The PDK used here is IHP SG13G2 with a modified .lib file: the timing, capacitance and power values were changed, while the .lef, .gds and wire RC files are unchanged. All results below are for the modified .lib, and differ from what the original PDK gives.

==> config.mk <==
export PLATFORM = ihp-sg13g2
export DESIGN_NAME = ps2_rx_fifo
export DESIGN_NICKNAME = d
export VERILOG_FILES = /design/src/rtl/ps2_pkg.sv /design/src/rtl/sync_fifo.sv /design/src/rtl/ps2_rx_fifo.sv
export SDC_FILE = /design/constraint.sdc
export NUM_CORES = 1
export LEC_CHECK = 0
export ABC_AREA = 1
export BUFFER_PORTS_ARGS = -buffer_cell sg13g2_buf_1
export CORE_ASPECT_RATIO = 1.75
export CORE_UTILIZATION = 56
export CTS_BUF_LIST = sg13g2_buf_8
export CTS_CLUSTER_SIZE = 7
export DETAILED_ROUTE_END_ITERATION = 8
export LIB_FILES = /design/modified/sg13g2_stdcell_typ_1p20V_25C.lib
export PLACE_DENSITY = 0.9
export SLEW_MARGIN = 0
export SYNTH_ARGS = -nofsm -noshare
export SYNTH_HDL_FRONTEND = slang
export SYNTH_HIERARCHICAL = 1
export SYNTH_SLANG_ARGS = --single-unit
==> constraint.sdc <==
create_clock -name clk -period 1.3 [get_ports clk]
set_clock_uncertainty 0.1 [all_clocks]
set_input_delay 0.13 -clock clk [delete_from_list [all_inputs] [get_ports clk]]
set_output_delay 0.13 -clock clk [all_outputs]
set_load 0.005 [all_outputs]
==> src/rtl/ps2_pkg.sv <==
`default_nettype none
// +----------------------------------------------------------------------+
// | ps2_pkg : shared PS/2 scan-code constants, data-word layout, rx FSM  |
// | Rev 1.0                                                              |
// +----------------------------------------------------------------------+
package ps2_pkg;

    localparam logic [7:0] SC_EXT = 8'hE0;
    localparam logic [7:0] SC_BRK = 8'hF0;

    // Bit positions inside the 16-bit CPU data word
    localparam int DW_VALID = 15;
    localparam int DW_OVF   = 14;
    localparam int DW_FERR  = 13;
    localparam int DW_EXT   = 9;
    localparam int DW_BRK   = 8;
    localparam int EVT_W    = 10;

    typedef enum logic [1:0] {
        RX_IDLE   = 2'd0,
        RX_DATA   = 2'd1,
        RX_PARITY = 2'd2,
        RX_STOP   = 2'd3
    } rx_state_t;

    function automatic logic is_prefix(input logic [7:0] code);
        return (code == SC_EXT) || (code == SC_BRK);
    endfunction

endpackage
`default_nettype wire

==> src/rtl/sync_fifo.sv <==
`default_nettype none
// +----------------------------------------------------------------------+
// | sync_fifo : single-clock show-ahead FIFO, simultaneous push/pop      |
// | Rev 1.0                                                              |
// +----------------------------------------------------------------------+
module sync_fifo #(
    parameter int WIDTH = 10,
    parameter int DEPTH = 8
) (
    input  logic             clk,
    input  logic             rst,
    input  logic             i_push,
    input  logic [WIDTH-1:0] i_wdata,
    input  logic             i_pop,
    output logic [WIDTH-1:0] o_rdata,
    output logic             o_full,
    output logic             o_empty
);

    localparam int AW = $clog2(DEPTH);
    localparam logic [AW:0] c_DEPTH = (AW+1)'(DEPTH);

    logic [WIDTH-1:0] r_mem [DEPTH];
    logic [AW-1:0]    r_wptr;
    logic [AW-1:0]    r_rptr;
    logic [AW:0]      r_count;
    logic             w_do_push;
    logic             w_do_pop;

    assign o_empty   = (r_count == '0);
    assign o_full    = (r_count == c_DEPTH);
    assign w_do_pop  = i_pop && !o_empty;
    // A full FIFO still accepts a push when the same cycle frees a slot
    assign w_do_push = i_push && (!o_full || w_do_pop);
    assign o_rdata   = r_mem[r_rptr];

    always_ff @(posedge clk or posedge rst) begin
        if (rst) begin
            r_wptr  <= '0;
            r_rptr  <= '0;
            r_count <= '0;
        end else begin
            if (w_do_push) r_wptr <= r_wptr + 1'b1;
            if (w_do_pop)  r_rptr <= r_rptr + 1'b1;
            case ({w_do_push, w_do_pop})
                2'b10:   r_count <= r_count + 1'b1;
                2'b01:   r_count <= r_count - 1'b1;
                default: r_count <= r_count;
            endcase
        end
    end

    always_ff @(posedge clk) begin
        if (w_do_push) r_mem[r_wptr] <= i_wdata;
    end

endmodule
`default_nettype wire

==> src/rtl/ps2_rx_fifo.sv <==
`default_nettype none
// +----------------------------------------------------------------------+
// | ps2_rx_fifo : PS/2 keyboard receiver with E0/F0 folding and FIFO     |
// | Rev 1.0                                                              |
// +----------------------------------------------------------------------+
module ps2_rx_fifo
    import ps2_pkg::*;
#(
    parameter int DEPTH       = 8,
    parameter int SYNC_STAGES = 2,
    parameter int TIMEOUT     = 5000
) (
    input  logic        clk,
    input  logic        rst,
    input  logic        ps2_clk,
    input  logic        ps2_data,
    input  logic        ren,
    output logic [15:0] data,
    output logic        irq
);

    localparam int TO_W = $clog2(TIMEOUT + 1);

    logic [SYNC_STAGES-1:0] r_clk_sync;
    logic [SYNC_STAGES-1:0] r_dat_sync;
    logic                   r_clk_prev;
    logic                   w_fall;
    logic                   w_bit;

    rx_state_t   r_state;
    rx_state_t   w_state_nxt;
    logic [2:0]  r_bitcnt;
    logic [7:0]  r_shift;
    logic        r_par;
    logic [TO_W-1:0] r_to_cnt;
    logic        w_to_hit;
    logic        w_frame_good;
    logic        w_frame_bad;

    logic        r_ext;
    logic        r_brk;
    logic        r_ovf;
    logic        r_ferr;
    logic        w_push;
    logic        w_ovf_set;
    logic [EVT_W-1:0] w_head;
    logic        w_full;
    logic        w_empty;
    logic [15:0] w_data;

    always_ff @(posedge clk or posedge rst) begin
        if (rst) begin
            r_clk_sync <= '1;
            r_dat_sync <= '1;
            r_clk_prev <= 1'b1;
        end else begin
            r_clk_sync <= {r_clk_sync[SYNC_STAGES-2:0], ps2_clk};
            r_dat_sync <= {r_dat_sync[SYNC_STAGES-2:0], ps2_data};
            r_clk_prev <= r_clk_sync[SYNC_STAGES-1];
        end
    end

    assign w_fall   = r_clk_prev && !r_clk_sync[SYNC_STAGES-1];
    assign w_bit    = r_dat_sync[SYNC_STAGES-1];
    assign w_to_hit = (r_to_cnt == TO_W'(TIMEOUT - 1));

    always_ff @(posedge clk or posedge rst) begin
        if (rst) r_state <= RX_IDLE;
        else     r_state <= w_state_nxt;
    end

    always_comb begin
        w_state_nxt  = r_state;
        w_frame_good = 1'b0;
        w_frame_bad  = 1'b0;
        if (r_state != RX_IDLE && !w_fall && w_to_hit) begin
            w_state_nxt = RX_IDLE;
            w_frame_bad = 1'b1;
        end else if (w_fall) begin
            case (r_state)
                RX_IDLE:   if (!w_bit) w_state_nxt = RX_DATA;
                RX_DATA:   if (r_bitcnt == 3'd7) w_state_nxt = RX_PARITY;
                RX_PARITY: w_state_nxt = RX_STOP;
                RX_STOP: begin
                    w_state_nxt = RX_IDLE;
                    // Odd parity: data bits plus parity bit carry an odd number of ones
                    if (w_bit && (^{r_shift, r_par})) w_frame_good = 1'b1;
                    else                              w_frame_bad  = 1'b1;
                end
                default:   w_state_nxt = RX_IDLE;
            endcase
        end
    end

    always_ff @(posedge clk or posedge rst) begin
        if (rst) begin
            r_bitcnt <= '0;
            r_shift  <= '0;
            r_par    <= 1'b0;
            r_to_cnt <= '0;
        end else begin
            if (r_state == RX_IDLE || w_fall) r_to_cnt <= '0;
            else                              r_to_cnt <= r_to_cnt + 1'b1;
            if (w_fall) begin
                case (r_state)
                    RX_IDLE:   r_bitcnt <= '0;
                    RX_DATA: begin
                        r_shift  <= {w_bit, r_shift[7:1]};
                        r_bitcnt <= r_bitcnt + 1'b1;
                    end
                    RX_PARITY: r_par <= w_bit;
                    default: ;
                endcase
            end
        end
    end

    assign w_push    = w_frame_good && !is_prefix(r_shift);
    assign w_ovf_set = w_push && w_full && !ren;

    always_ff @(posedge clk or posedge rst) begin
        if (rst) begin
            r_ext  <= 1'b0;
            r_brk  <= 1'b0;
            r_ovf  <= 1'b0;
            r_ferr <= 1'b0;
        end else begin
            if (w_frame_bad) begin
                r_ext <= 1'b0;
                r_brk <= 1'b0;
            end else if (w_frame_good) begin
                if (r_shift == SC_EXT)      r_ext <= 1'b1;
                else if (r_shift == SC_BRK) r_brk <= 1'b1;
                else begin
                    r_ext <= 1'b0;
                    r_brk <= 1'b0;
                end
            end
            // A new error in the clearing cycle takes priority
            if (w_ovf_set)   r_ovf <= 1'b1;
            else if (ren)    r_ovf <= 1'b0;
            if (w_frame_bad) r_ferr <= 1'b1;
            else if (ren)    r_ferr <= 1'b0;
        end
    end

    sync_fifo #(
        .WIDTH (EVT_W),
        .DEPTH (DEPTH)
    ) u_fifo (
        .clk     (clk),
        .rst     (rst),
        .i_push  (w_push),
        .i_wdata ({r_ext, r_brk, r_shift}),
        .i_pop   (ren),
        .o_rdata (w_head),
        .o_full  (w_full),
        .o_empty (w_empty)
    );

    always_comb begin
        w_data           = '0;
        w_data[DW_VALID] = !w_empty;
        w_data[DW_OVF]   = r_ovf;
        w_data[DW_FERR]  = r_ferr;
        if (!w_empty) w_data[EVT_W-1:0] = w_head;
    end

    assign data = w_data;
    assign irq  = !w_empty;

endmodule
`default_nettype wire
==> ihp-sg13g2_excerpts/config.mk <==
# Some lines of ihp-sg13g2/config.mk
# A value set with ?= is a default, which the design's own settings replace.
export DONT_USE_CELLS += \
sg13g2_lgcp_1 \
sg13g2_sighold \
sg13g2_slgcp_1 \
sg13g2_dfrbp_2
export IO_PLACER_V ?= Metal2
export IO_PLACER_H ?= Metal3
export MIN_ROUTING_LAYER    ?= Metal2
export MAX_ROUTING_LAYER    ?= Metal5
==> ihp-sg13g2_excerpts/tech.lef <==
# Some lines of ihp-sg13g2/lef/sg13g2_tech.lef
LAYER Metal2
  TYPE ROUTING ;
  DIRECTION VERTICAL ;
  PITCH 0.48 ;
  WIDTH 0.20 ;
END Metal2
LAYER Metal3
  TYPE ROUTING ;
  DIRECTION HORIZONTAL ;
  PITCH 0.42 ;
  WIDTH 0.20 ;
END Metal3
LAYER Metal4
  TYPE ROUTING ;
  DIRECTION VERTICAL ;
  PITCH 0.48 ;
  WIDTH 0.20 ;
END Metal4
LAYER Metal5
  TYPE ROUTING ;
  DIRECTION HORIZONTAL ;
  PITCH 0.42 ;
  WIDTH 0.20 ;
END Metal5
# Some lines of ihp-sg13g2/lef/sg13g2_stdcell.lef
SITE CoreSite
  CLASS CORE ;
  SIZE 0.48 BY 3.78 ;
END CoreSite
==> ihp-sg13g2_excerpts/setRC.tcl <==
# Some lines of ihp-sg13g2/setRC.tcl
# Resistance in kohm and capacitance in pF, per um of wire. Final timing uses extracted values instead.
set_layer_rc -layer Metal2 -resistance 2.53519E-03 -capacitance 1.69121E-04
set_layer_rc -layer Metal3 -resistance 1.54329E-03 -capacitance 1.82832E-04
set_layer_rc -layer Metal4 -resistance 6.31424E-04 -capacitance 1.66454E-04
set_layer_rc -layer Metal5 -resistance 6.84051E-04 -capacitance 8.57431E-05
set_wire_rc -signal -resistance 2.07259E-03 -capacitance 1.73072E-04
set_wire_rc -clock -resistance 2.48603E-03 -capacitance 1.44812E-04
==> ihp-sg13g2_excerpts/modified/cells.lib <==
/* modified .lib: these are not the original PDK's values */
/* Excerpt of the modified library that the flow read. It holds, for a selection of cell families,
   the type with the most instances after synthesis of the first run. Some cells of the worst setup
   path after layout of the first run are included. Delay tables are given for some arcs of that
   path, cut to the rows and columns near its slews and loads. Where several tables fit an arc's
   edges, the slowest sets its delay; tables that set no delay on this path are left out. The other
   tables are samples, cut to their first index points. Everything else is left out. */
/* /design/modified/sg13g2_stdcell_typ_1p20V_25C.lib (modified) */
library (sg13g2_stdcell_typ_1p20V_25C) {
  delay_model : table_lookup;
  capacitive_load_unit (1,pf);
  leakage_power_unit : "1pW";
  time_unit : "1ns";
  voltage_unit : "1V";
  input_threshold_pct_fall : 50;
  input_threshold_pct_rise : 50;
  nom_voltage : 1.2;
  output_threshold_pct_fall : 50;
  output_threshold_pct_rise : 50;
  slew_lower_threshold_pct_fall : 20;
  slew_lower_threshold_pct_rise : 20;
  slew_upper_threshold_pct_fall : 80;
  slew_upper_threshold_pct_rise : 80;
  power_lut_template (POWER_7x7ds1) {
    variable_1 : input_transition_time;
    variable_2 : total_output_net_capacitance;
  }
  lu_table_template (TIMING_DELAY_7x7ds1) {
    variable_1 : input_net_transition;
    variable_2 : total_output_net_capacitance;
  }
  power_lut_template (passive_POWER_7x1ds1) {
    variable_1 : input_transition_time;
  }
  cell (sg13g2_a21oi_1) {
    area : 9.072;
    cell_leakage_power : 172.86;
    pin (Y) {
      direction : "output";
      function : "!((A1*A2)+B1)";
      max_capacitance : 0.3;
      timing () {
        related_pin : "A1";
        timing_sense : negative_unate;
        timing_type : combinational;
        cell_rise (TIMING_DELAY_7x7ds1) {
          index_1 ("0.0186, 0.0966");
          index_2 ("0.001, 0.0234, 0.039");
          values ( \
            "0.0426883, 0.16262, 0.24455", \
            "0.0661095, 0.192157, 0.274473" \
          );
        }
      }
      internal_power () {
        related_pin : "B1";
        rise_power (POWER_7x7ds1) {
          index_1 ("0.0186, 0.0966");
          index_2 ("0.001, 0.0234, 0.039");
          values ( \
            "0.00174178, 0.0020893, 0.00205724", \
            "0.00169561, 0.00189601, 0.00193331" \
          );
        }
      }
    }
    pin (A1) {
      direction : "input";
      capacitance : 0.00280295;
    }
    pin (A2) {
      direction : "input";
      capacitance : 0.00283603;
    }
    pin (B1) {
      direction : "input";
      capacitance : 0.00267681;
    }
  }
  cell (sg13g2_and3_1) {
    area : 12.7008;
    cell_leakage_power : 152.528;
    pin (X) {
      direction : "output";
      function : "(A*B*C)";
      max_capacitance : 0.3;
      timing () {
        related_pin : "A";
        timing_sense : positive_unate;
        timing_type : combinational;
        cell_rise (TIMING_DELAY_7x7ds1) {
          index_1 ("0.0186, 0.0966");
          index_2 ("0.001, 0.0234");
          values ( \
            "0.0638293, 0.117511", \
            "0.086407, 0.140451" \
          );
        }
      }
    }
    pin (A) {
      direction : "input";
      capacitance : 0.00243429;
    }
    pin (B) {
      direction : "input";
      capacitance : 0.00241383;
    }
    pin (C) {
      direction : "input";
      capacitance : 0.00242158;
    }
  }
  cell (sg13g2_buf_16) {
    area : 45.36;
    pin (X) {
      direction : "output";
      function : "A";
      max_capacitance : 4.8;
      timing () {
        related_pin : "A";
        timing_sense : positive_unate;
        timing_type : combinational;
        cell_rise (TIMING_DELAY_7x7ds1) {
          index_1 ("0.0186, 0.0966");
          index_2 ("0.001, 0.3744");
          values ( \
            "0.0548502, 0.127343", \
            "0.0917378, 0.1654" \
          );
        }
      }
    }
    pin (A) {
      direction : "input";
      capacitance : 0.0139809;
    }
  }
  cell (sg13g2_buf_2) {
    area : 9.072;
    cell_leakage_power : 188.807;
    pin (X) {
      direction : "output";
      function : "A";
      max_capacitance : 0.6;
    }
    pin (A) {
      direction : "input";
      capacitance : 0.00214779;
    }
  }
  cell (sg13g2_dfrbpq_1) {
    area : 48.9888;
    cell_leakage_power : 990.401;
    pin (Q) {
      direction : "output";
      function : "IQ";
      max_capacitance : 0.3;
    }
    pin (CLK) {
      direction : "input";
      capacitance : 0.00299125;
      internal_power () {
        rise_power (passive_POWER_7x1ds1) {
          index_1 ("0.0186, 0.0966");
          values ( \
            "0.00905838, 0.00874161" \
          );
        }
      }
    }
    pin (D) {
      direction : "input";
      capacitance : 0.00153319;
    }
    pin (RESET_B) {
      direction : "input";
      capacitance : 0.00549359;
    }
    ff (IQ,IQN) {
      clear : "RESET_B'";
      clocked_on : "CLK";
      next_state : "D";
    }
  }
  cell (sg13g2_dfrbpq_2) {
    area : 50.8032;
    pin (Q) {
      direction : "output";
      function : "IQ";
      max_capacitance : 0.6;
      timing () {
        related_pin : "CLK";
        timing_sense : non_unate;
        timing_type : rising_edge;
        cell_rise (TIMING_DELAY_7x7ds1) {
          index_1 ("0.0186, 0.0966, 0.174");
          index_2 ("0.001, 0.0468");
          values ( \
            "0.175853, 0.251207", \
            "0.215279, 0.290624", \
            "0.242251, 0.317579" \
          );
        }
      }
    }
    pin (CLK) {
      direction : "input";
      capacitance : 0.00300138;
    }
    pin (D) {
      direction : "input";
      capacitance : 0.00153714;
    }
    pin (RESET_B) {
      direction : "input";
      capacitance : 0.00554118;
    }
    ff (IQ,IQN) {
      clear : "RESET_B'";
      clocked_on : "CLK";
      next_state : "D";
    }
  }
  cell (sg13g2_inv_1) {
    area : 5.4432;
    cell_leakage_power : 73.0837;
    pin (Y) {
      direction : "output";
      function : "!(A)";
      max_capacitance : 0.3;
    }
    pin (A) {
      direction : "input";
      capacitance : 0.00240866;
    }
  }
  cell (sg13g2_inv_4) {
    area : 10.8864;
    pin (Y) {
      direction : "output";
      function : "!(A)";
      max_capacitance : 1.2;
      timing () {
        related_pin : "A";
        timing_sense : negative_unate;
        timing_type : combinational;
        cell_fall (TIMING_DELAY_7x7ds1) {
          index_1 ("0.0186, 0.0966");
          index_2 ("0.001, 0.0936, 0.156");
          values ( \
            "0.020656, 0.0915852, 0.135818", \
            "0.040615, 0.14945, 0.197569" \
          );
        }
      }
    }
    pin (A) {
      direction : "input";
      capacitance : 0.00942572;
    }
  }
  cell (sg13g2_nand2_1) {
    area : 7.2576;
    cell_leakage_power : 138.93;
    pin (Y) {
      direction : "output";
      function : "!(A*B)";
      max_capacitance : 0.3;
    }
    pin (A) {
      direction : "input";
      capacitance : 0.00236646;
    }
    pin (B) {
      direction : "input";
      capacitance : 0.00244206;
    }
  }
  cell (sg13g2_nand2_2) {
    area : 10.8864;
    pin (Y) {
      direction : "output";
      function : "!(A*B)";
      max_capacitance : 0.6;
      timing () {
        related_pin : "A";
        timing_sense : negative_unate;
        timing_type : combinational;
        cell_fall (TIMING_DELAY_7x7ds1) {
          index_1 ("0.0186, 0.0966");
          index_2 ("0.001, 0.0468");
          values ( \
            "0.0219296, 0.101505", \
            "0.0384447, 0.134209" \
          );
        }
      }
    }
    pin (A) {
      direction : "input";
      capacitance : 0.00458513;
    }
    pin (B) {
      direction : "input";
      capacitance : 0.00468477;
    }
  }
  cell (sg13g2_nor2_1) {
    area : 7.2576;
    cell_leakage_power : 93.7036;
    pin (Y) {
      direction : "output";
      function : "!(A+B)";
      max_capacitance : 0.3;
      internal_power () {
        related_pin : "B";
        rise_power (POWER_7x7ds1) {
          index_1 ("0.0186, 0.0966, 0.174");
          index_2 ("0.001, 0.0234");
          values ( \
            "0.00287702, 0.00341514", \
            "0.00276958, 0.0030889", \
            "0.00296805, 0.00306041" \
          );
        }
      }
    }
    pin (A) {
      direction : "input";
      capacitance : 0.0026758;
    }
    pin (B) {
      direction : "input";
      capacitance : 0.00256877;
    }
  }
  cell (sg13g2_nor3_2) {
    area : 16.3296;
    pin (Y) {
      direction : "output";
      function : "!(A+B+C)";
      max_capacitance : 0.6;
      timing () {
        related_pin : "A";
        timing_sense : negative_unate;
        timing_type : combinational;
        cell_fall (TIMING_DELAY_7x7ds1) {
          index_1 ("0.0186, 0.0966");
          index_2 ("0.001, 0.0468, 0.078");
          values ( \
            "0.018128, 0.0559416, 0.0801338", \
            "0.0390633, 0.0885077, 0.114182" \
          );
        }
      }
    }
    pin (A) {
      direction : "input";
      capacitance : 0.00506853;
    }
    pin (B) {
      direction : "input";
      capacitance : 0.00506158;
    }
    pin (C) {
      direction : "input";
      capacitance : 0.00490323;
    }
  }
  cell (sg13g2_o21ai_1) {
    area : 9.072;
    cell_leakage_power : 132.972;
    pin (Y) {
      direction : "output";
      function : "!((A1+A2)*B1)";
      max_capacitance : 0.3;
      timing () {
        related_pin : "B1";
        timing_sense : negative_unate;
        timing_type : combinational;
        when : "(!A1 * A2)";
        cell_rise (TIMING_DELAY_7x7ds1) {
          index_1 ("0.0186, 0.0966, 0.174");
          index_2 ("0.001, 0.0234, 0.039");
          values ( \
            "0.0212312, 0.084129, 0.126482", \
            "0.0404935, 0.119277, 0.162552", \
            "0.050635, 0.148595, 0.195413" \
          );
        }
      }
    }
    pin (A1) {
      direction : "input";
      capacitance : 0.00256238;
    }
    pin (A2) {
      direction : "input";
      capacitance : 0.00253886;
    }
    pin (B1) {
      direction : "input";
      capacitance : 0.00243932;
    }
  }
  cell (sg13g2_tiehi) {
    area : 7.2576;
    cell_leakage_power : 58.0661;
    pin (L_HI) {
      direction : "output";
      function : "1";
    }
  }
  cell (sg13g2_xnor2_1) {
    area : 14.5152;
    cell_leakage_power : 229.825;
    pin (Y) {
      direction : "output";
      function : "!(A^B)";
      max_capacitance : 0.3;
      timing () {
        related_pin : "A";
        timing_sense : non_unate;
        timing_type : combinational;
        cell_rise (TIMING_DELAY_7x7ds1) {
          index_1 ("0.0186, 0.0966, 0.174");
          index_2 ("0.001, 0.0234");
          values ( \
            "0.0679951, 0.233019", \
            "0.102422, 0.273229", \
            "0.123809, 0.307959" \
          );
        }
      }
    }
    pin (A) {
      direction : "input";
      capacitance : 0.00505961;
    }
    pin (B) {
      direction : "input";
      capacitance : 0.00457948;
    }
  }
}
(results with the modified .lib)
# Word level (Yosys, flattened, before mapping)
# Memories as Yosys holds them, arrays and structs flattened.
# Cells that the tools add are included.
# totals
regBits	46
ram_bits	80
elab_cells	100
n_memories	1
# op_classes
add_sub_neg	6
n_eq_ne	14
muxes	30
reduce_logical	34
# mem_list
memory	words	word_bits	rd	rd_ports_with_merged_regs	write_ports	line	source
u_fifo.r_mem	8	10	1	0	1	sync_fifo.sv:23	logic [WIDTH-1:0] r_mem [DEPTH];
# op_table
op	count
$mux W1	21
$eq A8 B8 Y1 const B	2
$reduce_bool A2 Y1	7
$add A13 B1 Y13 const B	1
$eq A13 B13 Y1 const B	1
$mux W13	1
$mux W10	1
$reduce_and A2 Y1	5
$add A3 B1 Y3 const B	3
$logic_and A1 B1 Y1	9
$ne A3 B3 Y1 const B	3
$reduce_xor A9 Y1	1
$mux W2	4
$pmux W2 S4	1
$pmux W4 S2	1
$eq A2 B2 Y1 const B	3
$logic_not A1 Y1	6
$pmux W3 S2	1
$add A4 B1 Y4 const B	1
$eq A2 B1 Y1 const B	2
$eq A4 B4 Y1 const B	1
$logic_not A4 Y1	1
$sub A4 B1 Y4 const B	1
$eq A3 B3 Y1 const B	1
4 further kinds	6

# Logic depth before layout (Yosys ltp)
# Gate-level depths: netlist of the first run.
# depth
ltp_word	10
mapped_depth	17

# Hierarchy
# The synthesis of the first run kept the hierarchy.
# by_module_without_submodules
module	n_inst	cells_each	area_per_inst_um2
sync_fifo	1	487	7747.3
ps2_rx_fifo	1	215	3211.4

# Worst setup path before layout of the first run
# No wires, ideal clock.
# synth_timing
path_type	reg-to-reg
from	register r_shift[4]
to	memory u_fifo.r_mem[3][4]
setup_time_ns	0.129
t_arrival_ns	1.067
required_time_ns	1.071
slack_ns	0.004
stages_incl_launch_ff	16
synth_period_minus_slack_ns	1.296
path_cell_list	dfrbpq_1 inv_1 nor3_1 nor2_1 nor2_1 nor3_1 nor2b_1 nand2_1 nor2_1 nand2_2 nor2_2 inv_4 nor3_2 buf_8 nand2_1 o21ai_1
# synth_via
elab_chain_len	10
word_cells_on_any_way	14
# synth_lines
item	line	source
start, declared	ps2_rx_fifo.sv:33	logic [7:0] r_shift;
start signal, assigned	ps2_rx_fifo.sv:108	r_shift <= {w_bit, r_shift[7:1]};
$reduce_xor A9 Y1	ps2_rx_fifo.sv:87	if (w_bit && (^{r_shift, r_par})) w_frame_good = 1'b1;
$logic_and A1 B1 Y1	ps2_rx_fifo.sv:87	
$mux W1	ps2_rx_fifo.sv:87	
$mux W1	ps2_rx_fifo.sv:80	case (r_state)
$mux W1	ps2_rx_fifo.sv:79	end else if (w_fall) begin
$mux W1	ps2_rx_fifo.sv:76	if (r_state != RX_IDLE && !w_fall && w_to_hit) begin
$logic_and A1 B1 Y1 (*)	ps2_rx_fifo.sv:118	assign w_push = w_frame_good && !is_prefix(r_shift);
net w_push	ps2_rx_fifo.sv:44	logic w_push;
$logic_and A1 B1 Y1 (*)	sync_fifo.sv:34	assign w_do_push = i_push && (!o_full || w_do_pop);
$mux W1 (*)	sync_fifo.sv:54	if (w_do_push) r_mem[r_wptr] <= i_wdata;
$mux W1 (not written as such) (*)	sync_fifo.sv:54	
end, declared	sync_fifo.sv:23	
# Mark *: on every way through the listed nets, which the timed path passes. The rest lies on a longest branch.

# Worst setup path after layout of the first run
# layout_timing
from	register r_shift[4]
to	memory u_fifo.r_mem[3][2]
# The elaborated chain is that of the path after synthesis.

# The excerpt's cells in the synthesized netlist of the first run
# synth_cell_usage
cell	count	total_area_um2
dfrbpq_1	126	6172.6
nor2_1	124	899.9
a21oi_1	82	743.9
inv_1	74	402.8
nand2_1	70	508.0
o21ai_1	62	562.5
buf_2	20	181.4
nand2_2	4	43.5
xnor2_1	3	43.5
inv_4	3	32.7
nor3_2	2	32.7
and3_1	2	25.4
tiehi	1	7.3
other types (16)	129	1302.5
total	702	10958.7

# Worst setup path after layout of the first run, arc by arc
# Loads are pin plus wire capacitance. Wire resistance can move a delay away from a plain table lookup.
# layout_launch
path_type	reg-to-reg
launch_clk_at_ns	0.2823
# layout_arcs
cell	arc	edges	input_wire_delay_ns	input_transition_ns	load_pF	cell_delay_ns	t_out_ns
dfrbpq_2	CLK -> Q	rise -> rise	0.0000	0.0243	0.0262	0.2198	0.5020
inv_2	A -> Y	rise -> fall	0.0009	0.0679	0.0139	0.0614	0.5643
nor3_2	A -> Y	fall -> rise	0.0002	0.0440	0.0220	0.1184	0.6829
nor2_2	A -> Y	rise -> fall	0.0006	0.1156	0.0058	0.0431	0.7266
nor2_2	B -> Y	fall -> rise	0.0000	0.0261	0.0140	0.0506	0.7772
nor3_2	A -> Y	rise -> fall	0.0002	0.0509	0.0084	0.0337	0.8111
nor2b_2	A -> Y	fall -> rise	0.0001	0.0243	0.0125	0.0458	0.8570
nand2_2	A -> Y	rise -> fall	0.0002	0.0468	0.0108	0.0462	0.9035
nor2_2	B -> Y	fall -> rise	0.0001	0.0394	0.0157	0.0577	0.9613
nand2_2	A -> Y	rise -> fall	0.0001	0.0567	0.0217	0.0692	1.0306
nor2_2	B -> Y	fall -> rise	0.0005	0.0625	0.0210	0.0758	1.1069
inv_4	A -> Y	rise -> fall	0.0004	0.0734	0.0269	0.0617	1.1690
nor3_2	C -> Y	fall -> rise	0.0005	0.0444	0.0287	0.1242	1.2938
buf_8	A -> X	rise -> rise	0.0009	0.1474	0.0578	0.1288	1.4235
buf_16	A -> X	rise -> rise	0.0035	0.0449	0.0398	0.0746	1.5016
nand2_2	A -> Y	rise -> fall	0.0012	0.0241	0.0052	0.0304	1.5332
o21ai_1	B1 -> Y	fall -> rise	0.0000	0.0299	0.0119	0.0557	1.5890
# layout_capture
t_arrival_ns	1.5892
required_time_ns	1.3339
slack_ns	-0.2554

(results with the modified .lib)
==> results.sh, run 1 <==
export IMPL_setup_viol=96
export IMPL_cts_root_buffer="buf_8"
export IMPL_reg2reg_slack_ns=-0.26
export IMPL_r2r_start="r_shift[4]$_DFFE_PP0P_"
export IMPL_drv_fanout=1
export IMPL_crit_top_cell="nor2_2"
export IMPL_path_buf_inv=4
export IMPL_drive_gt1_frac=0.3604
export IMPL_yosysUniqueCellTypes=29
export IMPL_gr_total_overflow=0
export IMPL_fp_dieH_um=220.1
export IMPL_cp_max_fo=7
export IMPL_ios=22
export IMPL_ys_seq_area_frac=0.5633
export IMPL_ys_warn_count=4
export IMPL_clock_path_buffers=3
export IMPL_worst_hold_path_type="input pin to asynchronous set/reset pin"
export IMPL_critPathLaunchType="register"
export IMPL_post_route_min_period_ns=1.555
export IMPL_syn_to_final_growth_pct=40.88
export IMPL_fin_crit_sh=1.196
export IMPL_rsz0062_at_grt="yes"
export IMPL_antenna_left=0
export IMPL_worstRegToRegCells=16
export IMPL_cp_required_ns=1.33
export IMPL_track_usage=0.1329
export IMPL_hpwl_um=15320
export IMPL_status="complete, but fails checks"
export IMPL_finalHoldViolCount=0
export IMPL_die_area_um2=30970
export IMPL_cts_buffers=49
export IMPL_antenna_cells=0
export IMPL_r2r_end="u_fifo/r_mem[3][2]$_DFFE_PP_"
export IMPL_row_count=48
export IMPL_fmax_ghz=0.6429
export IMPL_final_setup_worst_slack_ns=-0.2554
export IMPL_drtPass1Iterations=5
export IMPL_avgSynthCellArea_um2=15.61
export IMPL_vias=6740
export IMPL_dpl_worst_slack_ns=-0.1668
export IMPL_fin_nets=979
export IMPL_port_buffers=18
export IMPL_path_cells="inv_2 > nor3_2 > nor2_2 > nor2_2 > nor3_2 > nor2b_2 > nand2_2 > nor2_2 > nand2_2 > nor2_2 > inv_4 > nor3_2 > buf_8 > buf_16 > nand2_2 > o21ai_1"
export IMPL_power_leakage_nw=479.1
export IMPL_netlist_area_leader_share=0.5633
export IMPL_start_util=0.5746
export IMPL_synthesis_area_um2=10960
export IMPL_end_kind="register"
export IMPL_grt_pass1_vias=6074
export IMPL_yosysMostFrequentCell="dfrbpq_1"
export IMPL_setup_tns_ns=-15.27
export IMPL_vias_per_cell=6.920
export IMPL_violations="max-fanout violations, negative setup slack"
export IMPL_slowest_stage="dfrbpq_2"
export IMPL_p_per_area_nw_per_um2=921.8
export IMPL_htree_levels=5
export IMPL_ys_flop_type="dfrbpq_1"
export IMPL_maxCapViolations=0
export IMPL_crit_arrival_ns=1.59
export IMPL_peakVddDrop_v=0.02483
export IMPL_cp_endpoint="u_fifo/r_mem[3][2]$_DFFE_PP_"
export IMPL_drc=0
export IMPL_max_stage_delay_ns=0.22
export IMPL_first_iter_violations=690
export IMPL_critPathTopFamily="simple AND/OR/NAND/NOR gates"
export IMPL_grt_max_degree=17
export IMPL_timing_slew_headroom=0.8785
export IMPL_synth_area_leaders="dfrbpq_1, nor2_1, a21oi_1, o21ai_1, nand2_1"
export IMPL_die_w_um=140.7
export IMPL_wl_um=33690
export IMPL_path_clk_slew_ns=0.03
export IMPL_worstMarginPinSlew_ns=0.3046
export IMPL_taps=0
export IMPL_synth_cells=702
export IMPL_drv_slew=0
export IMPL_cts_tree="built"
export IMPL_grt_pass1_wl_um=44740
export IMPL_clock_sinks=126
export IMPL_wire_per_inst_um=34.59
export IMPL_clk_latency_ns=0.29
export IMPL_synth_seq_cells=126
export IMPL_place_congestion=0.4631
export IMPL_yosysTopAreaCell="dfrbpq_1"
export IMPL_ys_top_cells_by_count="dfrbpq_1, nor2_1, a21oi_1, inv_1, nand2_1"
export IMPL_coreArea_um2=19070
export IMPL_cp_startpoint="r_shift[4]$_DFFE_PP0P_"
export IMPL_antenna_found_initial=0
export IMPL_worstSetupPathDepth=16
export IMPL_path_class="register to register"
cell usage in the layout (no fill, tap or decap), drive strengths merged:
cell	instances
buf	219
nor2	136
dfrbpq	126
a21oi	82
tiehi	80
inv	80
nand2	74
o21ai	62
nor2b	33
nor3	22
nand3	10
a221oi	10
nand2b	8
a22oi	7
nand4	5
nor4	4
nand3b	3
tielo	3
dlygate4sd3	3
xnor2	3
and2	2
and3	2
worst register-to-register path, stage by stage, from the launching register on:
cell and delay (ns):
dfrbpq_2 0.22, inv_2 0.06, nor3_2 0.12, nor2_2 0.04, nor2_2 0.05, nor3_2 0.03, nor2b_2 0.05, nand2_2 0.05
nor2_2 0.06, nand2_2 0.07, nor2_2 0.08, inv_4 0.06, nor3_2 0.12, buf_8 0.13, buf_16 0.08, nand2_2 0.03
o21ai_1 0.06
stage by stage:
stage               cells  area (um^2)  utilization  power (W)  hold slack, ns
floorplan             783        11550            -   0.007558         0.08052
global placement      868        12140       0.6366   0.008646         0.09364
detailed placement    868        12140       0.6366   0.008762          0.1002
CTS                   970        14770       0.7745    0.01305         0.02576
global route          974        15440       0.8095    0.01475         0.03849
finish                974        15440       0.8095    0.01423         0.02829
routing by layer:
metal / wire length [um] / track usage / part of all wire / vias to the layer above
Metal4: 6855 / 0.03268 / 0.20 / 16
Metal5: 65 / 0 / 0.0019 / -
Metal3: 10940 / 0.1490 / 0.32 / 717
Metal1: - / - / - / 2851
Metal2: 15830 / 0.3804 / 0.47 / 3156
cells by family after synthesis:
kind of cell              Yosys count  synth area share
xor gates and xnor gates            3          0.003974
DFF                               126            0.5633
AOI/OAI and AO/OA                 161            0.1394
buffers and inverters             111           0.06854
other                               2          0.001325
and+or+nand+nor                   299            0.2235
final cells by class:
class | instances | area [um^2]
clock buffers | 49 | 1156
clock inverters | 2 | 10.89
fillers | 595 | 3634
inverters | 78 | 484.4
multi-input cells | 463 | 4828
flip-flops and latches | 126 | 6183
tie cells | 83 | 602.4
repair buffers | 173 | 2174
state kept, by name (all words and copies together) (netlist names), 2 cells and up:
| name | count |
|---|---|
| r_clk_sync | 2 |
| r_bitcnt | 3 |
| u_fifo/r_rptr | 3 |
| r_shift | 8 |
| r_to_cnt | 13 |
| r_state | 2 |
| u_fifo/r_mem | 80 |
| u_fifo/r_wptr | 3 |
| u_fifo/r_count | 4 |
| r_dat_sync | 2 |
where the power goes:
group / switching [W] / total [W] / internal [W]
Clock: 0.00142 / 0.00368 / 0.00226
Sequential: 0.000481 / 0.00571 / 0.00523
Combinational: 0.00288 / 0.00484 / 0.00196
how the worst min path moves through the flow:
stage / from / endpoint
2_1_floorplan: ren / r_ovf$_DFFE_PP0P_
3_3_place_gp: r_dat_sync[0]$_DFF_PP1_ / r_dat_sync[1]$_DFF_PP1_
3_5_place_dp: r_dat_sync[0]$_DFF_PP1_ / r_dat_sync[1]$_DFF_PP1_
4_1_cts: rst / r_to_cnt[6]$_DFF_PP0_
5_1_grt: rst / r_to_cnt[6]$_DFF_PP0_
6_report: rst / r_to_cnt[6]$_DFF_PP0_
timing repair:
action                                 CTS  global route
endpoints found under the hold margin    4             0
resized for setup                      201           116
pin swaps                               20            28
setup buffers                           48            19
hold buffers                             3             0
cloned                                   0             0
setup endpoints to repair               94           106
Power figures use the tool's default switching activity.
==> inputs of run 2 (changes only) <==
Settings changed: ABC_AREA 1 to not set.
(results with the modified .lib)
==> run 2 against run 1 <==
  * The run still ends with max-fanout violations, negative setup slack unresolved
  * Highest routed layer unchanged
  * Synthesized cell count fell by 34%
  * Register-to-register slack got worse by 0.31 ns
  * Count of clock-buffer cells in the layout did not move
  * Clock power fell by 3%
  * Global-route usage fell by 3.4 points
  * Critical path type unchanged
  * Hold slack improved by 0.027 ns
  * Largest cell class unchanged
  * Power fell by 12%
  * Die area rose by 0.49%
  * Critical path depth fell by 5
  * Synthesized area rose by 0.61%
  * Sequential cell count did not move
==> results.sh, run 2 <==
export IMPL_status="complete, but fails checks"
export IMPL_violations="max-fanout violations, negative setup slack"
export IMPL_clock_path_buffers=3
export IMPL_post_route_min_period_ns=1.866
export IMPL_fin_util=0.7230
export IMPL_wl_metal2_um=13030
export IMPL_vias=4476
export IMPL_cp_required_ns=1.35
export IMPL_die_area_um2=31120
export IMPL_netlist_area_leader_share=0.5598
export IMPL_synth_area_mux_share=0.2358
export IMPL_yosysMostFrequentCell="dfrbpq_1"
export IMPL_ys_seq_area_frac=0.5598
export IMPL_worstRegToRegCells=11
export IMPL_yosysTopAreaCell="dfrbpq_1"
export IMPL_grt_max_degree=17
export IMPL_final_area_um2=13850
export IMPL_power_leakage_nw=519.9
export IMPL_grt_pass1_wl_um=33340
export IMPL_synthesis_area_um2=11030
export IMPL_hpwl_um=13340
export IMPL_p_per_area_nw_per_um2=900.6
export IMPL_wl_um=21720
export IMPL_drtPass1Iterations=4
export IMPL_ios=22
export IMPL_fp_dieH_um=220.6
export IMPL_synthXorXnorAreaFrac=0.03291
export IMPL_holdPathStages=3
export IMPL_r2r_end="u_fifo/r_mem[4][9]$_DFFE_PP_"
export IMPL_yosysUniqueCellTypes=33
export IMPL_r2r_start="r_shift[2]$_DFFE_PP0P_"
export IMPL_row_count=48
export IMPL_setup_viol=98
export IMPL_final_setup_worst_slack_ns=-0.5661
export IMPL_cts_tree="built"
export IMPL_yosys_area_share_simple=0.1007
export IMPL_grt_pass1_vias=4466
export IMPL_dpl_cell_area_um2=11980
export IMPL_dpl_worst_slack_ns=-0.4802
export IMPL_cts_root_buffer="buf_8"
export IMPL_place_congestion=0.4864
export IMPL_start_util=0.5755
export IMPL_htree_levels=5
export IMPL_coreArea_um2=19160
export IMPL_taps=0
export IMPL_synth_cells=462
export IMPL_path_class="register to register"
export IMPL_vias_per_cell=6.496
export IMPL_syn_to_final_growth_pct=25.64
export IMPL_die_w_um=141.1
export IMPL_drv_slew=0
export IMPL_cts_buffers=49
export IMPL_port_buffers=18
export IMPL_whs_ns=0.05497
export IMPL_cp_max_fo=6
export IMPL_mostFrequentLayoutCell="dfrbpq_1"
export IMPL_clock_sinks=126
export IMPL_ys_warn_count=4
export IMPL_top_regs="u_fifo/r_mem (80), r_to_cnt (13), r_shift (8)"
export IMPL_drv_fanout=1
export IMPL_synth_area_leaders="dfrbpq_1, mux2_1, mux4_1, xnor2_1, buf_8"
export IMPL_setup_tns_ns=-44.49
export IMPL_first_iter_violations=355
export IMPL_track_usage=0.09840
export IMPL_fin_nets=692
export IMPL_crit_arrival_ns=1.92
export IMPL_worstMarginPinSlew_ns=0.2734
export IMPL_top_layer_used="Metal5"
export IMPL_end_kind="register"
export IMPL_ys_flop_type="dfrbpq_1"
export IMPL_fin_crit_sh=1.435
export IMPL_drc=0
export IMPL_wl_metal4_um=1557
export IMPL_reg2reg_slack_ns=-0.57
export IMPL_wire_per_inst_um=31.52
export IMPL_largest_reg_flops=80
export IMPL_ys_top_cells_by_count="dfrbpq_1, mux2_1, nor2_1, mux4_1"
export IMPL_synth_seq_cells=126
export IMPL_antenna_found_initial=0
export IMPL_dr_wl_metal3_um=7100
export IMPL_min_to="u_fifo/r_count[0]$_DFFE_PP0P_"
export IMPL_synth_compound_area_frac=0.02303
export IMPL_peakVddDrop_v=0.01014
export IMPL_nFillCells=709
export IMPL_synth_comb_area_leader="multiplexers"
export IMPL_drive_gt1_frac=0.1974
export IMPL_critPathLaunchType="register"
export IMPL_antenna_cells=0
export IMPL_maxCapViolations=0
export IMPL_gr_total_overflow=0
export IMPL_avgSynthCellArea_um2=23.87
export IMPL_timing_slew_headroom=0.8910
export IMPL_final_cell_mix="dfrbpq_1, mux2_1, tiehi"
export IMPL_finalHoldViolCount=0
export IMPL_rsz0062_at_grt="yes"
export IMPL_antenna_left=0
export IMPL_path_clk_slew_ns=0.03
export IMPL_clk_latency_ns=0.28
export IMPL_top_register="u_fifo/r_mem"
export IMPL_fmax_ghz=0.5359
export IMPL_worstHoldStart="ren"
export IMPL_worst_hold_path_type="input pin to register"
[run 2: stage by stage]
stage               cells  power (W)
floorplan             543   0.007714
global placement      613   0.008247
detailed placement    613   0.008366
CTS                   685    0.01219
global route          689    0.01294
finish                689    0.01248
[run 2: per-layer routing]
layer / vias to the layer above / track usage
Metal5: - / 0
Metal4: 7 / 0.006779
Metal3: 228 / 0.1138
Metal2: 2101 / 0.2947
Metal1: 2140 / -
[run 2: where the power goes]
group | internal, W | switching, W
Sequential | 0.00501 | 0.000379
Clock | 0.00227 | 0.00129
Combinational | 0.00220 | 0.00132
Total | 0.00948 | 0.00299
[run 2: logic make-up (layout without fill, tap and decap cells)]
group / count (synthesis) / in the layout
simple gates: 115 / 115
compound gates: 26 / 26
mux: 121 / 121
flops: 126 / 126
buf+inv: 47 / 193
other cells: 2 / 83
xor+xnor: 25 / 25
[run 2: layout make-up]
class | instances | area [um^2] | area share
timing repair buffer | 123 | 1390 | 0.1003
inverter | 17 | 99.79 | 0.007204
sequential | 126 | 6185 | 0.4465
clock buffer | 49 | 1156 | 0.08343
clock inverter | 4 | 21.77 | 0.001572
multi-input combinational | 287 | 4398 | 0.3175
tie | 83 | 602.4 | 0.04348
[run 2: critical path, cell delays in order (launching register included)]
cell      delay [ns]
dfrbpq_2        0.22
xnor2_1         0.17
xor2_1          0.19
buf_2           0.12
nand4_1         0.13
mux2_2          0.17
inv_4           0.06
nand2b_2        0.06
buf_2           0.08
nor4_2          0.15
buf_8           0.13
mux2_1          0.15
[run 2: repair_timing]
action                     4_1_cts  5_1_grt
hold endpoints to repair         2        0
resized for setup               53       37
setup buffers                   19       44
setup endpoints to repair       98      101
pin swaps                        9       14
hold buffers                     2        0
[run 2: worst max-delay path by stage]
stage | start | to | slack (ns)
2_1_floorplan | r_shift[6]$_DFFE_PP0P_ | u_fifo/r_mem[0][0]$_DFFE_PP_ | -0.34
3_3_place_gp | r_shift[6]$_DFFE_PP0P_ | u_fifo/r_mem[0][9]$_DFFE_PP_ | -0.39
3_5_place_dp | r_shift[6]$_DFFE_PP0P_ | u_fifo/r_mem[0][9]$_DFFE_PP_ | -0.48
4_1_cts | r_shift[5]$_DFFE_PP0P_ | u_fifo/r_mem[4][7]$_DFFE_PP_ | -0.40
5_1_grt | r_shift[2]$_DFFE_PP0P_ | u_fifo/r_mem[0][9]$_DFFE_PP_ | -0.64
6_report | r_shift[2]$_DFFE_PP0P_ | u_fifo/r_mem[4][9]$_DFFE_PP_ | -0.57
